### src/rtl/alu_ctrl_pkg.sv
// Shared constants for the RV32IM ALU control decoder: ALUOp classes,
// ALUControl operation codes, RV32 opcodes and a small funct3 helper.
package alu_ctrl_pkg;

  // Instruction classes from the main control unit
  localparam logic [2:0] ALUOP_LSJ    = 3'b000;
  localparam logic [2:0] ALUOP_BRANCH = 3'b001;
  localparam logic [2:0] ALUOP_RTYPE  = 3'b010;
  localparam logic [2:0] ALUOP_ITYPE  = 3'b011;
  localparam logic [2:0] ALUOP_RMUL   = 3'b100;
  localparam logic [2:0] ALUOP_UTYPE  = 3'b101;
  localparam logic [2:0] ALUOP_JUMP   = 3'b110;
  localparam logic [2:0] ALUOP_RSVD   = 3'b111;

  // Integer ALU operations
  localparam logic [5:0] ALU_ADD    = 6'b000000;
  localparam logic [5:0] ALU_SUB    = 6'b000001;
  localparam logic [5:0] ALU_SLL    = 6'b000010;
  localparam logic [5:0] ALU_SLT    = 6'b000011;
  localparam logic [5:0] ALU_SLTU   = 6'b000100;
  localparam logic [5:0] ALU_XOR    = 6'b000101;
  localparam logic [5:0] ALU_SRL    = 6'b000110;
  localparam logic [5:0] ALU_SRA    = 6'b000111;
  localparam logic [5:0] ALU_OR     = 6'b001000;
  localparam logic [5:0] ALU_AND    = 6'b001001;

  // Branch compare operations
  localparam logic [5:0] ALU_BEQ    = 6'b010000;
  localparam logic [5:0] ALU_BNE    = 6'b010001;
  localparam logic [5:0] ALU_BLT    = 6'b010010;
  localparam logic [5:0] ALU_BGE    = 6'b010011;
  localparam logic [5:0] ALU_BLTU   = 6'b010100;
  localparam logic [5:0] ALU_BGEU   = 6'b010101;

  // M-extension operations; low three bits equal funct3
  localparam logic [5:0] ALU_MUL    = 6'b100000;
  localparam logic [5:0] ALU_MULH   = 6'b100001;
  localparam logic [5:0] ALU_MULHSU = 6'b100010;
  localparam logic [5:0] ALU_MULHU  = 6'b100011;
  localparam logic [5:0] ALU_DIV    = 6'b100100;
  localparam logic [5:0] ALU_DIVU   = 6'b100101;
  localparam logic [5:0] ALU_REM    = 6'b100110;
  localparam logic [5:0] ALU_REMU   = 6'b100111;

  // Upper-immediate and jump operations
  localparam logic [5:0] ALU_LUI    = 6'b110000;
  localparam logic [5:0] ALU_AUIPC  = 6'b110001;
  localparam logic [5:0] ALU_JAL    = 6'b110010;

  // RV32 major opcodes
  localparam logic [6:0] OP_LOAD    = 7'b0000011;
  localparam logic [6:0] OP_STORE   = 7'b0100011;
  localparam logic [6:0] OP_JALR    = 7'b1100111;
  localparam logic [6:0] OP_BRANCH  = 7'b1100011;
  localparam logic [6:0] OP_RTYPE   = 7'b0110011;
  localparam logic [6:0] OP_ITYPE   = 7'b0010011;
  localparam logic [6:0] OP_LUI     = 7'b0110111;
  localparam logic [6:0] OP_AUIPC   = 7'b0010111;
  localparam logic [6:0] OP_JAL     = 7'b1101111;

  // funct7 values the decoder distinguishes
  localparam logic [6:0] F7_BASE    = 7'b0000000;
  localparam logic [6:0] F7_ALT     = 7'b0100000;
  localparam logic [6:0] F7_MULDIV  = 7'b0000001;

  // funct3 to integer op, shared by register and immediate forms
  function automatic logic [5:0] base_op(input logic [2:0] f3);
    logic [5:0] op;
    case (f3)
      3'b000:  op = ALU_ADD;
      3'b001:  op = ALU_SLL;
      3'b010:  op = ALU_SLT;
      3'b011:  op = ALU_SLTU;
      3'b100:  op = ALU_XOR;
      3'b101:  op = ALU_SRL;
      3'b110:  op = ALU_OR;
      default: op = ALU_AND;
    endcase
    return op;
  endfunction

endpackage

### src/rtl/alu_ctrl_decode.sv
// Pure combinational decode of {ALUOp, opcode, funct3, funct7} into the
// ALUControl code and a decode-error flag. Illegal cases yield ADD.
module alu_ctrl_decode
  import alu_ctrl_pkg::*;
(
  input  logic [2:0] alu_op,
  input  logic [6:0] opcode,
  input  logic [2:0] funct3,
  input  logic [6:0] funct7,
  output logic [5:0] code,
  output logic       illegal
);

  always_comb begin
    code    = ALU_ADD;
    illegal = 1'b0;
    case (alu_op)
      ALUOP_LSJ: begin
        code = ALU_ADD;
      end

      ALUOP_BRANCH: begin
        case (funct3)
          3'b000:  code = ALU_BEQ;
          3'b001:  code = ALU_BNE;
          3'b100:  code = ALU_BLT;
          3'b101:  code = ALU_BGE;
          3'b110:  code = ALU_BLTU;
          3'b111:  code = ALU_BGEU;
          default: illegal = 1'b1;
        endcase
      end

      ALUOP_RTYPE: begin
        if (funct7 == F7_BASE) begin
          code = base_op(funct3);
        end else if (funct7 == F7_ALT) begin
          // Only add and srl have alternate (sub/sra) encodings
          case (funct3)
            3'b000:  code = ALU_SUB;
            3'b101:  code = ALU_SRA;
            default: illegal = 1'b1;
          endcase
        end else begin
          illegal = 1'b1;
        end
      end

      ALUOP_ITYPE: begin
        case (funct3)
          3'b001: begin
            if (funct7 == F7_BASE) code = ALU_SLL;
            else                   illegal = 1'b1;
          end
          3'b101: begin
            // Shift-immediate: upper imm bits carry the srl/sra selector
            if (funct7 == F7_BASE || funct7 == F7_ALT)
              code = funct7[5] ? ALU_SRA : ALU_SRL;
            else
              illegal = 1'b1;
          end
          default: code = base_op(funct3);
        endcase
      end

      ALUOP_RMUL: begin
        if (funct7 == F7_MULDIV) code = {3'b100, funct3};
        else                     illegal = 1'b1;
      end

      ALUOP_UTYPE: begin
        if (opcode == OP_LUI)        code = ALU_LUI;
        else if (opcode == OP_AUIPC) code = ALU_AUIPC;
        else                         illegal = 1'b1;
      end

      ALUOP_JUMP: begin
        code = ALU_JAL;
      end

      default: begin
        illegal = 1'b1;
      end
    endcase
  end

endmodule

### src/rtl/alu_control_gen.sv
// Registered ALU control generator: decode plus one output register stage.
// Define ALUCTRL_ILLEGAL_EN to add the registered 'illegal' output.
module alu_control_gen
  import alu_ctrl_pkg::*;
#(
  parameter int WIDTH       = 32,
  parameter int INSTR_WIDTH = 32
) (
  input  logic                   clk,
  input  logic                   rst_n,
  input  logic [2:0]             ALUOp,
  input  logic [INSTR_WIDTH-1:0] Instr_RV32IM,
  output logic [5:0]             ALUControl
`ifdef ALUCTRL_ILLEGAL_EN
  ,
  output logic                   illegal
`endif
);

  if (INSTR_WIDTH < 32 || WIDTH < 1) begin : g_param_check
    $error("alu_control_gen: INSTR_WIDTH must be >= 32 and WIDTH >= 1");
  end

  logic [5:0] dec_code;
  logic       dec_illegal;

  alu_ctrl_decode u_decode (
    .alu_op  (ALUOp),
    .opcode  (Instr_RV32IM[6:0]),
    .funct3  (Instr_RV32IM[14:12]),
    .funct7  (Instr_RV32IM[31:25]),
    .code    (dec_code),
    .illegal (dec_illegal)
  );

  // Register fields and immediates never affect the control code
  logic unused_instr_bits;
  assign unused_instr_bits = ^{Instr_RV32IM[24:15], Instr_RV32IM[11:7]};

  if (INSTR_WIDTH > 32) begin : g_wide_instr
    logic unused_instr_hi;
    assign unused_instr_hi = ^Instr_RV32IM[INSTR_WIDTH-1:32];
  end

  // No handshake: the register reloads on every rising edge.
  always_ff @(posedge clk) begin
    if (!rst_n) ALUControl <= ALU_ADD;
    else        ALUControl <= dec_code;
  end

`ifdef ALUCTRL_ILLEGAL_EN
  always_ff @(posedge clk) begin
    if (!rst_n) illegal <= 1'b0;
    else        illegal <= dec_illegal;
  end
`else
  logic unused_illegal;
  assign unused_illegal = dec_illegal;
`endif

endmodule

### config.mk
export PLATFORM = ihp-sg13g2
export DESIGN_NAME = alu_control_gen
export DESIGN_NICKNAME = d
export VERILOG_FILES = /design/src/rtl/alu_ctrl_pkg.sv /design/src/rtl/alu_ctrl_decode.sv /design/src/rtl/alu_control_gen.sv
export SDC_FILE = /design/constraint.sdc
export NUM_CORES = 1
export LEC_CHECK = 0
export BUFFER_PORTS_ARGS = -buffer_cell sg13g2_buf_2
export CORE_AREA = 20 20 83 86
export CTS_CLUSTER_SIZE = 5
export DETAILED_ROUTE_END_ITERATION = 16
export DIE_AREA = 0 0 103 106
export HOLD_SLACK_MARGIN = 0.03
export PLACE_DENSITY = 0.64
export SYNTH_ARGS = -nofsm -noshare
export SYNTH_HDL_FRONTEND = slang
export SYNTH_HIERARCHICAL = 1
export SYNTH_SLANG_ARGS = --single-unit
### constraint.sdc
create_clock -name clk -period 1.96 [get_ports clk]
set_input_delay 0.294 -clock clk [delete_from_list [all_inputs] [get_ports clk]]
set_output_delay 0.294 -clock clk [all_outputs]
set_load 0.05 [all_outputs]
==> results.py, run 1 <==
metrics = {
    "clock_network": {
        "cts.repair.resized": 0,
        "clk_pin_slew_ns": 0.04,
        "cts_setup_buffers": 0,
        "root_buffer": "buf_2",
        "clockBufferDepth": 2,
        "cts_tree": "done",
        "hold_buffers": 0,
        "numCtsBuffers": 3,
        "htree_levels": 1,
        "cts_sinks": 6,
    },
    "sta": {
        "fin_crit_ns": 1.06,
        "setup_tns_ns": 0,
        "whs_ns": 0.328,
        "min_period_over_period": 0.541,
        "fmax_mhz": 942,
        "slew_headroom": 0.938,
        "setup_viol": 0,
        "hold_viol_final": 0,
        "drv_slew": 0,
        "setup_slack_ns": 0.899,
        "drv_fanout": 0,
        "worstMarginPinSlew_ns": 0.154,
        "rsz0062_at_grt": "no",
    },
    "floorplanning": {
        "boundaryPins": 43,
        "n_tap_cell": 0,
        "initial_utilization": 0.263,
        "die_x_um": 103,
        "rows": 16,
        "coreArea_sq_um": 3770,
        "dieArea_sq_um": 10900,
        "die_y_um": 106,
    },
    "logic_synthesis": {
        "yosysWarningCount": 4,
        "avgSynthCellArea_sq_um": 13.1,
        "synthCells": 76,
        "syn_area_sq_um": 992,
    },
    "critical_path": {
        "worstPathMaxFanout": 4,
        "crit_start": "Instr_RV32IM[27]",
        "crit_type": "in -> reg",
        "crit_arrival_ns": 1.09,
        "cp-endpoint": "ALUControl[1]",
        "crit_path_end_kind": "flop",
        "worstPathRequired_ns": 1.99,
        "crit_path_top_delay_cell": "and4_1",
        "critPathLaunchType": "input pin",
        "critPathMaxStageDelay_ns": 0.21,
        "path_cells": "buf_2 -> nor3_2 -> and4_1 -> a22oi_1 -> nor4_2 -> or3_1 -> and2_1",
    },
    "place": {
        "place_congestion": 0.532,
        "port_buffers": 27,
        "dp_hpwl_um": 2030,
        "dp_slack_ns": 0.752,
    },
    "grt": {
        "overflow": 0,
        "grt_pass1_vias": 628,
        "grt_max_degree": 9,
        "grt.metal2_usage": 0.0887,
        "antenna_found_initial": 0,
        "grt_pass1_wl_um": 3690,
        "track_usage": 0.0314,
        "metal3_usage": 0.0438,
        "grt_use_metal4": 0,
        "top_usage_layer": "Metal2",
    },
    "cells_and_area": {
        "areaGrowthSynthToFinish_pct": 26.5,
        "largest_reg_flops": 6,
        "fin_util": 0.333,
        "largest-register": "ALUControl",
        "top_regs": "ALUControl: 6 flops",
        "nNetsFinal": 149,
        "drive_above_1_share": 0.318,
        "num_antenna_cells": 0,
    },
    "min_path": {
        "hold_class": "in -> reg",
    },
    "power": {
        "p_leak_nw": 161,
        "ir_drop_mv": 0.311,
        "p_per_area_nw_per_um2": 224,
    },
    "run_status": {
        "status": "finished clean",
    },
    "routing": {
        "wire_per_inst_um": 20.7,
        "post-route-drc-count": 0,
        "via_count": 569,
        "drtAntennaViolNets": 0,
        "first_pass_iters": 4,
        "vias_per_cell": 5.17,
        "drt-total-wl_um": 2280,
        "drtIter0Drc": 49,
    },
    "job": {
        "maxCapViolCount": 0,
    },
}
[worst max-delay path, delay by kind of cell]
kind,cells,cell delay [ns]
AOI/OAI and AO/OA,1,0.09
buffers and inverters,1,0.06
and+or+nand+nor,5,0.65
[layer usage]
layer,wire [um],share of wire
Metal2,1350,0.59
Metal5,0,0
Metal3,914,0.40
Metal4,10,0.0044
[metrics by stage]
step	total power [mW]	cells	instance area (sq um)
after floorplan	0.206	81	1030
after detailed placement	0.227	107	1230
after CTS	0.282	110	1260
after global placement	0.226	107	1230
after global routing	0.294	110	1260
final	0.281	110	1260
[where the power goes]
part,internal (mW),switching (mW)
logic,0.0239,0.0312
clock network,0.0300,0.0256
registers,0.170,0.000412
total,0.224,0.0572
[area by class of cell]
type                    count  area [sq um]
repair buffers             30           267
inverters                   4          21.8
fillers                   262          2520
tie cells                   6          43.5
multi-input cells          61           602
flip-flops and latches      6           294
clock buffers               3          27.2
[layout by cell type (no fill, tap or decap), types with 2 or more instances in the layout]
master,instances
a22oi_1,5
nor2_1,7
o21ai_1,4
dfrbpq_1,6
nand2b_1,4
tiehi,6
buf_1,3
and2_1,9
nand3_1,3
nor4_2,2
buf_2,30
nand2_1,9
nor3_1,2
nor2b_1,3
nand4_1,3
inv_1,4
[worst min path at each step]
stage                     start       endpoint  slack [ns]  cells past startpoint
after floorplan           rst_n  ALUControl[0]        0.38                      1
after global placement    rst_n  ALUControl[5]        0.48                      2
after detailed placement  rst_n  ALUControl[1]        0.48                      2
after CTS                 rst_n  ALUControl[0]        0.33                      2
after global routing      rst_n  ALUControl[0]        0.32                      2
final                     rst_n  ALUControl[0]        0.33                      2
No activity file was read; power rests on OpenSTA's default activity.
==> run 2, diff against run 1 <==
- clock period: 1.96 -> 1.1 ns (I/O delays scaled with it)
==> run 2 against run 1 <==
Effect of this change:
- global-route usage down 0.17 points
- clock power up 75%
- non-clock buffer count up 1
- sequential cell count unchanged
- core utilization up 0.19 points
- critical path type unchanged
- largest power group unchanged
==> results.py, run 2 (synthesized netlist as in run 1, its figures left out) <==
metrics = {
    "cells_and_area": {
        "largest_reg_flops": 6,
        "areaGrowthSynthToFinish_pct": 27.2,
        "top_regs": "ALUControl: 6 flops",
        "final_cell_mix": "30 x buf_2, 9 x and2_1, 9 x nand2_1",
        "final.fill_count": 268,
        "largest-register": "ALUControl",
        "layout_commonest_cell": "buf_2",
        "drive_above_1_share": 0.315,
        "num_antenna_cells": 0,
        "nNetsFinal": 150,
        "register_area_sq_um": 294,
        "fin_util": 0.335,
        "multiInputGateArea_sq_um": 602,
        "final_cell_count_no_fill": 111,
    },
    "min_path": {
        "hp-start": "rst_n",
        "hold_end": "ALUControl[5]",
        "hold_class": "in -> reg",
        "whs_path_depth": 2,
    },
    "floorplanning": {
        "die_y_um": 106,
        "die_x_um": 103,
        "dieArea_sq_um": 10900,
        "coreArea_sq_um": 3770,
        "initial_utilization": 0.263,
        "rows": 16,
        "n_tap_cell": 0,
        "boundaryPins": 43,
    },
    "critical_path": {
        "worstPathRequired_ns": 1.13,
        "critPathLaunchType": "input pin",
        "crit_path_end_kind": "flop",
        "worstPathMaxFanout": 4,
        "crit_arrival_ns": 0.97,
        "crit_type": "in -> reg",
    },
    "sta": {
        "fmax_mhz": 1060,
        "drv_fanout": 0,
        "hold_viol_final": 0,
        "min_period_over_period": 0.858,
        "setup_viol": 0,
        "setup_tns_ns": 0,
        "slew_headroom": 0.935,
        "fin_crit_ns": 0.943,
        "whs_ns": 0.201,
        "rsz0062_at_grt": "no",
        "drv_slew": 0,
        "worstMarginPinSlew_ns": 0.164,
    },
    "clock_network": {
        "cts.repair.resized": 0,
        "cts_tree": "done",
        "cts_setup_buffers": 0,
        "htree_levels": 1,
        "clockBufferDepth": 2,
        "clk_pin_slew_ns": 0.03,
        "numCtsBuffers": 3,
        "cts_sinks": 6,
        "root_buffer": "buf_2",
        "hold_buffers": 0,
    },
    "place": {
        "port_buffers": 27,
        "dp_hpwl_um": 2000,
        "post-place-cells": 108,
        "place_congestion": 0.532,
    },
    "routing": {
        "drtIter0Drc": 16,
        "via_count": 561,
        "first_pass_iters": 3,
        "vias_per_cell": 5.05,
        "wire_per_inst_um": 20.2,
        "drtAntennaViolNets": 0,
        "drt-total-wl_um": 2240,
        "post-route-drc-count": 0,
    },
    "job": {
        "maxCapViolCount": 0,
    },
    "run_status": {
        "status": "finished clean",
    },
    "grt": {
        "grt_pass1_vias": 579,
        "antenna_found_initial": 0,
        "track_usage": 0.0297,
        "grt_max_degree": 9,
        "overflow": 0,
        "grt_pass1_wl_um": 3530,
    },
    "power": {
        "ir_drop_mv": 0.994,
        "p_leak_nw": 158,
        "p_per_area_nw_per_um2": 396,
    },
}
-- run 2: cell types whose count changed in the layout (fill, tap and decap cells not counted) --
cell / delta
buf_1: +1
-- run 2: worst max path at each step --
stage | to | slack [ns] | cells after the start | startpoint
after floorplan | ALUControl[1] | 0.17 | 6 | Instr_RV32IM[27]
after global routing | ALUControl[1] | 0.09 | 7 | Instr_RV32IM[27]
final | ALUControl[1] | 0.16 | 7 | Instr_RV32IM[27]
after global placement | ALUControl[1] | 0.04 | 7 | Instr_RV32IM[27]
after detailed placement | ALUControl[1] | 0.01 | 7 | Instr_RV32IM[27]
after CTS | ALUControl[1] | 0.16 | 7 | Instr_RV32IM[27]
-- run 2: layout make-up --
class / count / share of cell area
Inverter: 4 / 0.0172
Multi-Input combinational cell: 61 / 0.477
Tie cell: 6 / 0.0345
Sequential cell: 6 / 0.233
Clock buffer: 3 / 0.0216
Timing Repair Buffer: 31 / 0.217
-- run 2: worst max-delay path, stage by stage --
cell     delay (ns)
buf_2          0.06
nor3_2         0.15
and4_1         0.21
a22oi_1        0.09
nor4_2         0.11
or3_1          0.11
and2_1         0.08
-- run 2: layer usage --
metal   GRT usage  wire length [um]
Metal2     0.0855              1330
Metal3     0.0402               907
Metal4          0                 0
Metal5          0                 0
-- run 2: power by group --
| part | internal [mW] | switching (mW) | total, mW |
|---|---|---|---|
| clock network | 0.0534 | 0.0441 | 0.0976 |
| registers | 0.303 | 0.000793 | 0.303 |
| logic | 0.0432 | 0.0561 | 0.0993 |
| total | 0.399 | 0.101 | 0.500 |
-- run 2: per-stage QoR --
step	power [mW]	setup slack, ns	instance area [sq um]
2_1_floorplan	0.367	0.168	1030
3_3_place_gp	0.403	0.0418	1240
3_5_place_dp	0.405	0.0121	1240
4_1_cts	0.503	0.160	1260
5_1_grt	0.521	0.0863	1260
6_report	0.500	0.157	1260
==> run 3, diff against run 2 <==
==> constraint.sdc (replaced) <==
create_clock -name clk -period 1.1 [get_ports clk]
set_input_delay 0.055 -clock clk [delete_from_list [all_inputs] [get_ports clk]]
set_output_delay 0.055 -clock clk [all_outputs]
set_load 0.05 [all_outputs]
==> run 3 against run 2 <==
Effect of this change:
- global-route usage is 0.11 points higher
- hold slack worse by 0.11 ns
- final cell count is 0.90% lower
- combinational power is 2% lower
- wire length is 0.89% lower
- sequential cell count stayed put
- die area stayed put
- core utilization is 0.19 points lower
- fmax is 15% higher
- non-clock buffer count is 1 lower
- highest routed layer is now Metal4
==> results.py, run 3 (synthesized netlist as in run 1, its figures left out) <==
metrics = {
    "floorplanning": {
        "coreArea_sq_um": 3770,
        "rows": 16,
        "boundaryPins": 43,
        "initial_utilization": 0.263,
        "dieArea_sq_um": 10900,
        "die_x_um": 103,
        "n_tap_cell": 0,
        "die_y_um": 106,
    },
    "critical_path": {
        "critPathMaxStageDelay_ns": 0.21,
        "worstPathRequired_ns": 1.13,
        "path_cells": "buf_2 -> nor3_2 -> and4_1 -> a22oi_1 -> nor4_2 -> or3_1 -> and2_1",
        "crit_path_end_kind": "flop",
        "worst-path-buf-inv": 1,
        "cp_top_family": "simple AND/OR/NAND/NOR gates",
        "crit_path_top_delay_cell": "and4_1",
        "critPathLaunchType": "input pin",
        "crit_type": "in -> reg",
        "crit_arrival_ns": 0.84,
        "worstPathMaxFanout": 4,
    },
    "cells_and_area": {
        "largest-register": "ALUControl",
        "top_regs": "ALUControl: 6 flops",
        "nNetsFinal": 149,
        "final_cell_mix": "30 x buf_2, 9 x and2_1, 9 x nand2_1",
        "layout_commonest_cell": "buf_2",
        "final.fill_count": 280,
        "multiInputGateArea_sq_um": 602,
        "largest_reg_flops": 6,
        "fin_util": 0.333,
        "num_antenna_cells": 0,
        "drive_above_1_share": 0.318,
        "register_area_sq_um": 294,
        "areaGrowthSynthToFinish_pct": 26.5,
    },
    "sta": {
        "setup_tns_ns": 0,
        "drv_slew": 0,
        "fmax_mhz": 1220,
        "setup_viol": 0,
        "rsz0062_at_grt": "no",
        "min_period_over_period": 0.742,
        "fin_crit_ns": 0.817,
        "slew_headroom": 0.933,
        "drv_fanout": 0,
        "worstMarginPinSlew_ns": 0.167,
        "hold_viol_final": 0,
    },
    "clock_network": {
        "htree_levels": 1,
        "cts_tree": "done",
        "clockBufferDepth": 2,
        "clk_pin_slew_ns": 0.03,
        "numCtsBuffers": 3,
        "cts.repair.resized": 0,
        "root_buffer": "buf_2",
        "cts_sinks": 6,
        "cts_setup_buffers": 0,
        "hold_buffers": 0,
    },
    "routing": {
        "drtAntennaViolNets": 0,
        "first_pass_iters": 3,
        "wire_per_inst_um": 20.2,
        "drt-total-wl_um": 2220,
        "drtIter0Drc": 61,
        "via_count": 535,
        "post-route-drc-count": 0,
        "vias_per_cell": 4.86,
    },
    "job": {
        "maxCapViolCount": 0,
    },
    "grt": {
        "grt_pass1_vias": 581,
        "grt_pass1_wl_um": 3620,
        "overflow": 0,
        "grt_max_degree": 9,
        "track_usage": 0.0307,
        "antenna_found_initial": 0,
    },
    "place": {
        "port_buffers": 27,
        "place_congestion": 0.538,
        "dp_hpwl_um": 2000,
    },
    "min_path": {
        "whs_path_depth": 2,
        "hp-start": "rst_n",
        "hold_class": "in -> reg",
        "hold_end": "ALUControl[0]",
    },
    "power": {
        "p_per_area_nw_per_um2": 397,
        "ir_drop_mv": 0.607,
        "p_leak_nw": 156,
    },
    "run_status": {
        "status": "finished clean",
    },
}
run 3: cell types whose count changed in the layout (fill, tap and decap cells not counted), sizes merged:
cell / delta
buf: -1
run 3: cell type report:
class,instances,area share
multi-input combinational,61,0.480
sequential,6,0.234
timing repair buffer,30,0.212
tie,6,0.0347
clock buffer,3,0.0217
inverter,4,0.0173
run 3: worst max path at each step:
stage / start / end / cells past startpoint
CTS: Instr_RV32IM[27] / ALUControl[1] / 7
global placement: Instr_RV32IM[27] / ALUControl[1] / 7
detailed placement: Instr_RV32IM[27] / ALUControl[1] / 7
finish: Instr_RV32IM[27] / ALUControl[1] / 7
floorplan: Instr_RV32IM[27] / ALUControl[1] / 6
global route: Instr_RV32IM[27] / ALUControl[1] / 7
run 3: power by group:
part	internal (mW)	switching, mW
Combinational	0.0426	0.0552
Sequential	0.303	0.000778
Clock	0.0533	0.0434
run 3: per-layer routing:
metal | up-vias | wire length, um | track usage
Metal1 | 328 | - | -
Metal2 | 205 | 1350 | 0.0952
Metal3 | 2 | 872 | 0.0369
Metal4 | 0 | 3 | 0
Metal5 | - | 0 | 0
run 3: metrics by stage:
step / setup slack (ns) / instances / hold slack (ns) / power, mW / cell area, sq um
floorplan: 0.278 / 81 / 0.142 / 0.367 / 1030
global placement: 0.149 / 107 / 0.241 / 0.402 / 1230
detailed placement: 0.121 / 107 / 0.243 / 0.405 / 1230
CTS: 0.269 / 110 / 0.0916 / 0.501 / 1260
global route: 0.198 / 110 / 0.0997 / 0.521 / 1260
finish: 0.283 / 110 / 0.0921 / 0.498 / 1260
